[config.mk]
export PLATFORM = ihp-sg13g2
export DESIGN_NAME = chol_inv_sqrt_nr
export DESIGN_NICKNAME = d
export VERILOG_FILES = /design/src/rtl/chol_inv_sqrt_nr.sv
export SDC_FILE = /design/constraint.sdc
export NUM_CORES = 2
export LEC_CHECK = 0
export BUFFER_PORTS_ARGS = -buffer_cell sg13g2_buf_2
export CORE_ASPECT_RATIO = 1.4
export CORE_UTILIZATION = 35
export DETAILED_ROUTE_END_ITERATION = 8
export GPL_ROUTABILITY_DRIVEN = 0
export GPL_TIMING_DRIVEN = 1
export PLACE_DENSITY_LB_ADDON = 0.05
export RECOVER_POWER = 100
export SKIP_LAST_GASP = 1
export SLEW_MARGIN = 10
export SYNTH_ARGS = -nofsm -noshare
export SYNTH_HDL_FRONTEND = slang
export SYNTH_SLANG_ARGS = --single-unit
[constraint.sdc]
create_clock -name clk -period 7.95 [get_ports clk]
set_input_delay 0.795 -clock clk [delete_from_list [all_inputs] [get_ports clk]]
set_output_delay 0.795 -clock clk [all_outputs]
set_load 0.005 [all_outputs]
[src/rtl/chol_inv_sqrt_nr.sv]
// chol_inv_sqrt_nr: fixed-point 1/sqrt(x) built from even-shift normalisation, a LUT seed and Newton-Raphson steps.
module chol_inv_sqrt_nr #(
  parameter int WIDTH    = 32,
  parameter int FRAC     = 16,
  parameter int ITER     = 2,
  parameter int MUL_LAT  = 2,
  parameter int LUT_BITS = 4
) (
  input  logic             clk,
  input  logic             rst,
  input  logic             clken,
  input  logic             in_valid,
  output logic             in_ready,
  input  logic [WIDTH-1:0] in_data,
  output logic             out_valid,
  input  logic             out_ready,
  output logic [WIDTH-1:0] out_data,
  output logic             out_err
);
  localparam int HW = $clog2(WIDTH / 2);
  localparam int CW = $clog2(MUL_LAT + 1);
  localparam int IW = $clog2(ITER + 1);
  localparam int SB = 2 + 3 * (FRAC / 2) - 3 * (WIDTH / 2);
  localparam logic [WIDTH-1:0] THREE = WIDTH'(3) << (WIDTH - 2);

  typedef enum logic [3:0] {
    S_IDLE, S_NORM, S_SEED, S_SQ, S_MXY, S_NR, S_MUL, S_SCALE, S_DONE
  } state_t;

  state_t state_q, state_d;
  logic [WIDTH-1:0] m_q, m_d, y_q, y_d, t_q, t_d, od_q, od_d;
  logic [HW-1:0] h_q, h_d, hn;
  logic [CW-1:0] cnt_q, cnt_d;
  logic [IW-1:0] it_q, it_d;
  logic oe_q, oe_d, last, sat;
  logic [WIDTH-1:0] op_a, op_b, res;
  logic [2*WIDTH-1:0] prod, mul_out, wide;
  logic signed [7:0] sh;
  logic [6:0] lsh, rsh;
  logic [WIDTH-1:0] lut [2**LUT_BITS];

  // Seeds approximate 1/sqrt of each bin midpoint; the lowest quarter of bins cannot occur after normalisation.
  for (genvar g = 0; g < 2**LUT_BITS; g++) begin : g_lut
    localparam real MID = (real'(g) + 0.5) / real'(2**LUT_BITS);
    localparam logic [WIDTH-1:0] SEED = WIDTH'(longint'(2.0**(WIDTH-2) / $sqrt(MID)));
    assign lut[g] = (g < 2**(LUT_BITS-2)) ? '0 : SEED;
  end

  assign op_a = (state_q == S_MXY) ? m_q >> 2 : y_q;
  assign op_b = (state_q == S_SQ) ? y_q : t_q;
  assign prod = {{WIDTH{1'b0}}, op_a} * {{WIDTH{1'b0}}, op_b};

  // The destination register (t_q or y_q) is the final multiplier stage.
  if (MUL_LAT == 1) begin : g_m1
    assign mul_out = prod;
  end else begin : g_mp
    logic [MUL_LAT-2:0][2*WIDTH-1:0] pp_q;
    always_ff @(posedge clk) begin
      if (clken) begin
        pp_q[0] <= prod;
        for (int i = 1; i < MUL_LAT - 1; i++) pp_q[i] <= pp_q[i-1];
      end
    end
    assign mul_out = pp_q[MUL_LAT-2];
  end

  assign res  = WIDTH'(mul_out >> (WIDTH - 2));
  assign last = cnt_q == CW'(MUL_LAT - 1);

  always_comb begin
    hn = '0;
    for (int i = 0; i < WIDTH / 2; i++) if (m_q[2*i +: 2] != 2'b00) hn = HW'(WIDTH / 2 - 1 - i);
  end

  always_comb begin
    sh   = 8'(SB + int'(h_q));
    lsh  = (sh > 0) ? 7'(sh) : '0;
    rsh  = (sh < 0) ? 7'(-sh) : '0;
    wide = ({{WIDTH{1'b0}}, y_q} << lsh) >> rsh;
    sat  = |wide[2*WIDTH-1:WIDTH];
  end

  always_comb begin
    state_d = state_q;
    m_d     = m_q;
    h_d     = h_q;
    y_d     = y_q;
    t_d     = t_q;
    cnt_d   = cnt_q;
    it_d    = it_q;
    od_d    = od_q;
    oe_d    = oe_q;
    case (state_q)
      S_IDLE: if (in_valid) begin
        m_d     = in_data;
        state_d = S_NORM;
      end
      S_NORM: if (m_q == '0) begin
        od_d    = '1;
        oe_d    = 1'b1;
        state_d = S_DONE;
      end else begin
        m_d     = m_q << {hn, 1'b0};
        h_d     = hn;
        state_d = S_SEED;
      end
      S_SEED: begin
        y_d     = lut[m_q[WIDTH-1 -: LUT_BITS]];
        cnt_d   = '0;
        it_d    = '0;
        state_d = S_SQ;
      end
      S_SQ: begin
        cnt_d = last ? '0 : cnt_q + 1'b1;
        if (last) begin
          t_d     = res;
          state_d = S_MXY;
        end
      end
      S_MXY: begin
        cnt_d = last ? '0 : cnt_q + 1'b1;
        if (last) begin
          t_d     = res;
          state_d = S_NR;
        end
      end
      S_NR: begin
        t_d     = (THREE - t_q) >> 1;
        state_d = S_MUL;
      end
      S_MUL: begin
        cnt_d = last ? '0 : cnt_q + 1'b1;
        if (last) begin
          y_d     = res;
          it_d    = it_q + 1'b1;
          state_d = (it_q == IW'(ITER - 1)) ? S_SCALE : S_SQ;
        end
      end
      S_SCALE: begin
        od_d    = sat ? '1 : wide[WIDTH-1:0];
        oe_d    = sat;
        state_d = S_DONE;
      end
      S_DONE: if (out_ready) state_d = S_IDLE;
      default: state_d = S_IDLE;
    endcase
  end

  always_ff @(posedge clk) begin
    if (rst) begin
      state_q <= S_IDLE;
      m_q     <= '0;
      h_q     <= '0;
      y_q     <= '0;
      t_q     <= '0;
      cnt_q   <= '0;
      it_q    <= '0;
      od_q    <= '0;
      oe_q    <= 1'b0;
    end else if (clken) begin
      state_q <= state_d;
      m_q     <= m_d;
      h_q     <= h_d;
      y_q     <= y_d;
      t_q     <= t_d;
      cnt_q   <= cnt_d;
      it_q    <= it_d;
      od_q    <= od_d;
      oe_q    <= oe_d;
    end
  end

  assign in_ready  = state_q == S_IDLE;
  assign out_valid = state_q == S_DONE;
  assign out_data  = od_q;
  assign out_err   = oe_q;
endmodule
==> flow_summary.ini <==
[outcome]
result_of_the_run = finished with violations
failing_checks = max-fanout violations

[placed_design]
io_buffers = 71
place_worst_setup_slack_ps = -353
place_inst = 9918
postPlaceCellArea_um2 = 107000
place.detailed.hpwl_um = 329000

[timing]
fmax_mhz = 134
slew_at_the_pin_with_the_worst_max_slew_slack_ps = 755
rsz0062_at_grt = yes
final_hold_viol_count = 0
finalSetupViolations = 0
post-route-min-period_ps = 7450
worst_clock_skew_ps = 13.5
final_critical_path_setup_slack_ps = 502
layout_worst_path_cycle_share_pct = 93.7
timing.final.max_slew_violations = 0
drv_fanout = 1
maxSlewHeadroom_pct = 69.9
fin_hold_ws_ps = 293

[finish]
final_core_util_pct = 33.9
area_delta_synth_final_pct = -3.80
fillers = 22833
fin_cells = 10187
layout-drive-gt1-share_pct = 3.49
multiInputGateArea_um2 = 89700
fin_area_um2 = 111000
nNetsFinal = 10219
register_area_um2 = 8130

[yosys]
synth-seq-cells = 166
post-synth-top-area-cell = sg13g2_xnor2_1
yosysUniqueCellTypes = 41
synth_largest_type_area_fraction_pct = 16.5
netlist_top_cells_area = sg13g2_xnor2_1 17%, sg13g2_nand2_1 8.8%, sg13g2_dfrbpq_1 7.0%, sg13g2_buf_1 7.0%, sg13g2_o21ai_1 6.8%
mapped_cell_area_um2 = 116000
synth_sequential_area_ratio_pct = 7.04
synth_warnings = 1
syn_avg_cell_area_um2 = 10.8
post_synth_inst_count = 10655

[clock_network]
cts_tree = done
later_pin_clock_latency_in_the_skew_report_ps = 310
cts_num_sinks = 166
hold_buffer_count_at_cts = 0
cts_max_path_buffers = 3
clk_pin_slew_ps = 20
clock_tree.root_cell = sg13g2_buf_16
cts_buffers = 49
clock_tree.htree_level_count = 5

[power_and_ir_drop]
worst_vdd_rail_ir_drop_mv = 2.65
static-leakage-power_nw = 13800
powerDensity_nw_per_um2 = 26.7

[setup_path]
maximum_single_stage_delay_on_the_critical_path_ps = 430
crit_path_start_kind = flip-flop
cp_data_required_time_ps = 8130
critical-path-slowest-cell = sg13g2_a221oi_1
critPathTopFamily = XOR/XNOR gates
endpoint_kind = flip-flop
critical_path_class = reg2reg
levels_on_crit_path = 44
worstPathBufferInverterCount = 8
path_max_fanout = 8
cp.arrival_ps = 7630
timing.critical_path.mode_cell = sg13g2_xnor2_1
worst_r2r_path_depth = 44

[min_path]
holdPathStages = 2
hold_class = reg2reg

[global_route]
antenna_found_initial = 10
use_metal4_pct = 1.87
vias_in_the_first_global_route = 64154
grt.metal3_usage_pct = 18.3
maximum_number_of_pins_on_one_net_before_global_route_repair = 17
first_pass_grt_wire_length_um = 525000
metal2_usage_pct = 31.5
grt_most_used_layer = Metal2
globalRoute.totalOverflow = 0
gr-usage-all-layers_pct = 12.6

[die]
fp.dieW_um = 521
nWellTaps = 0
row_count = 179
starting_density_pct = 35.2
die-area_um2 = 372000
die_height_um = 715
coreArea_um2 = 328000
io-pin-count = 72

[drt]
route.antenna.remaining_nets = 0
num_vias = 71021
post-route-drc-count = 0
wl_um = 381000
detail_route.vias_per_cell = 6.97
wl_per_cell_um = 37.4
detailedRoute.firstIterationViolations = 6502
detail_route.first_pass.iterations = 5

[flow_run]
cap_viol_max_count = 0
sequential cells by signal (all words and copies together) (netlist names):
signal,count
g_mp.pp_q,32
h_q,4
m_q,32
out_data,26
y_q,32
t_q,32
state_q,4
it_q,2
cnt_q,2
power by group:
part / internal (mW) / switching, mW
clock: 0.895 / 0.360
sequential: 1.17 / 0.0382
combinational: 0.195 / 0.299
layout by cell type, fill, tap and decap left out, types with 42 or more instances in the layout:
cell type,count
sg13g2_nand2_1,1394
sg13g2_xnor2_1,1316
sg13g2_o21ai_1,870
sg13g2_buf_1,836
sg13g2_nor2_1,803
sg13g2_a22oi_1,682
sg13g2_a21oi_1,625
sg13g2_xor2_1,450
sg13g2_nand3_1,310
sg13g2_a21o_1,296
sg13g2_or2_1,259
sg13g2_and2_1,254
sg13g2_inv_1,199
sg13g2_buf_2,176
sg13g2_nor3_1,173
sg13g2_dfrbpq_1,166
sg13g2_tiehi,166
sg13g2_nand4_1,161
sg13g2_a221oi_1,160
sg13g2_nand2b_1,158
sg13g2_mux2_1,119
sg13g2_nor2b_1,114
sg13g2_and3_1,72
sg13g2_or3_1,69
sg13g2_and4_1,66
sg13g2_buf_16,49
sg13g2_nor4_1,42
final timing paths:
check | slack, ps | to | start
max | 500 | g_mp.pp_q[60]$_DFFE_PP_ | state_q[2]$_SDFFE_PP0P_
max reg2reg | 500 | g_mp.pp_q[60]$_DFFE_PP_ | state_q[2]$_SDFFE_PP0P_
min | 290 | cnt_q[1]$_SDFFE_PP0P_ | cnt_q[1]$_SDFFE_PP0P_
min reg2reg | 290 | cnt_q[1]$_SDFFE_PP0P_ | cnt_q[1]$_SDFFE_PP0P_
worst reg2reg max path: cells and delay by family (launching register included):
| kind | cells | stage delay [ps] |
|---|---|---|
| buffers and inverters | 8 | 1660 |
| muxes | 1 | 100 |
| AOI/OAI and AO/OA | 10 | 1870 |
| DFF | 1 | 210 |
| and+or+nand+nor | 12 | 1390 |
| xor gates and xnor gates | 13 | 2090 |
repair_timing:
action                                  in CTS  in global routing
resized for setup                            6                 54
endpoints found under the setup margin      14                 18
pin swaps                                    5                122
setup buffers                               15                198
logic make-up (layout without fill, tap and decap cells):
| logic type | count (synthesis) | in the layout | share of synthesized area (%) |
|---|---|---|---|
| buffers and inverters | 1955 | 1321 | 15.5 |
| xor gates and xnor gates | 1766 | 1766 | 22.2 |
| other | 1 | 167 | 0.00628 |
| muxes | 142 | 142 | 2.63 |
| and+or+nand+nor | 3976 | 3976 | 29.1 |
| AOI/OAI and AO/OA | 2649 | 2649 | 23.6 |
| DFF | 166 | 166 | 7.04 |
synthesized netlist by cell type, drive strengths merged:
library cell / instances
buf: 1762
nand4: 161
nor2: 807
nand3: 310
a221oi: 160
xnor2: 1316
inv: 193
a22oi: 682
a21oi: 639
tiehi: 1
nand2: 1420
or2: 262
and2: 256
a21o: 298
o21ai: 870
nor3: 179
nor2b: 114
and3: 72
or4: 16
mux4: 23
mux2: 119
nor4: 52
nand3b: 32
xor2: 450
or3: 69
and4: 66
nand2b: 160
dfrbpq: 166
per-stage QoR:
stage                     TNS, ps  total power [mW]
after detailed placement    -2580              1.70
after CTS                       0              2.96
after global placement      -2020              1.70
after global routing        -83.4              3.05
final                           0              2.97
after floorplan                 0              1.57
metal layers:
metal / part of all wire (%) / wire, µm / vias to the layer above
Metal5: 0.38 / 1450 / -
Metal2: 50 / 191000 / 33254
Metal3: 40 / 151000 / 3280
Metal1: - / - / 34336
Metal4: 9.8 / 37400 / 151
area by class of cell:
type | instances | area share (%)
flip-flops and latches | 166 | 7.31
clock buffers | 49 | 2.00
tie cells | 166 | 1.08
clock inverters | 6 | 0.0294
inverters | 193 | 0.945
diodes | 1 | 0.00490
repair buffers | 1073 | 7.92
multi-input cells | 8533 | 80.7
Power figures use the tool's default switching activity.
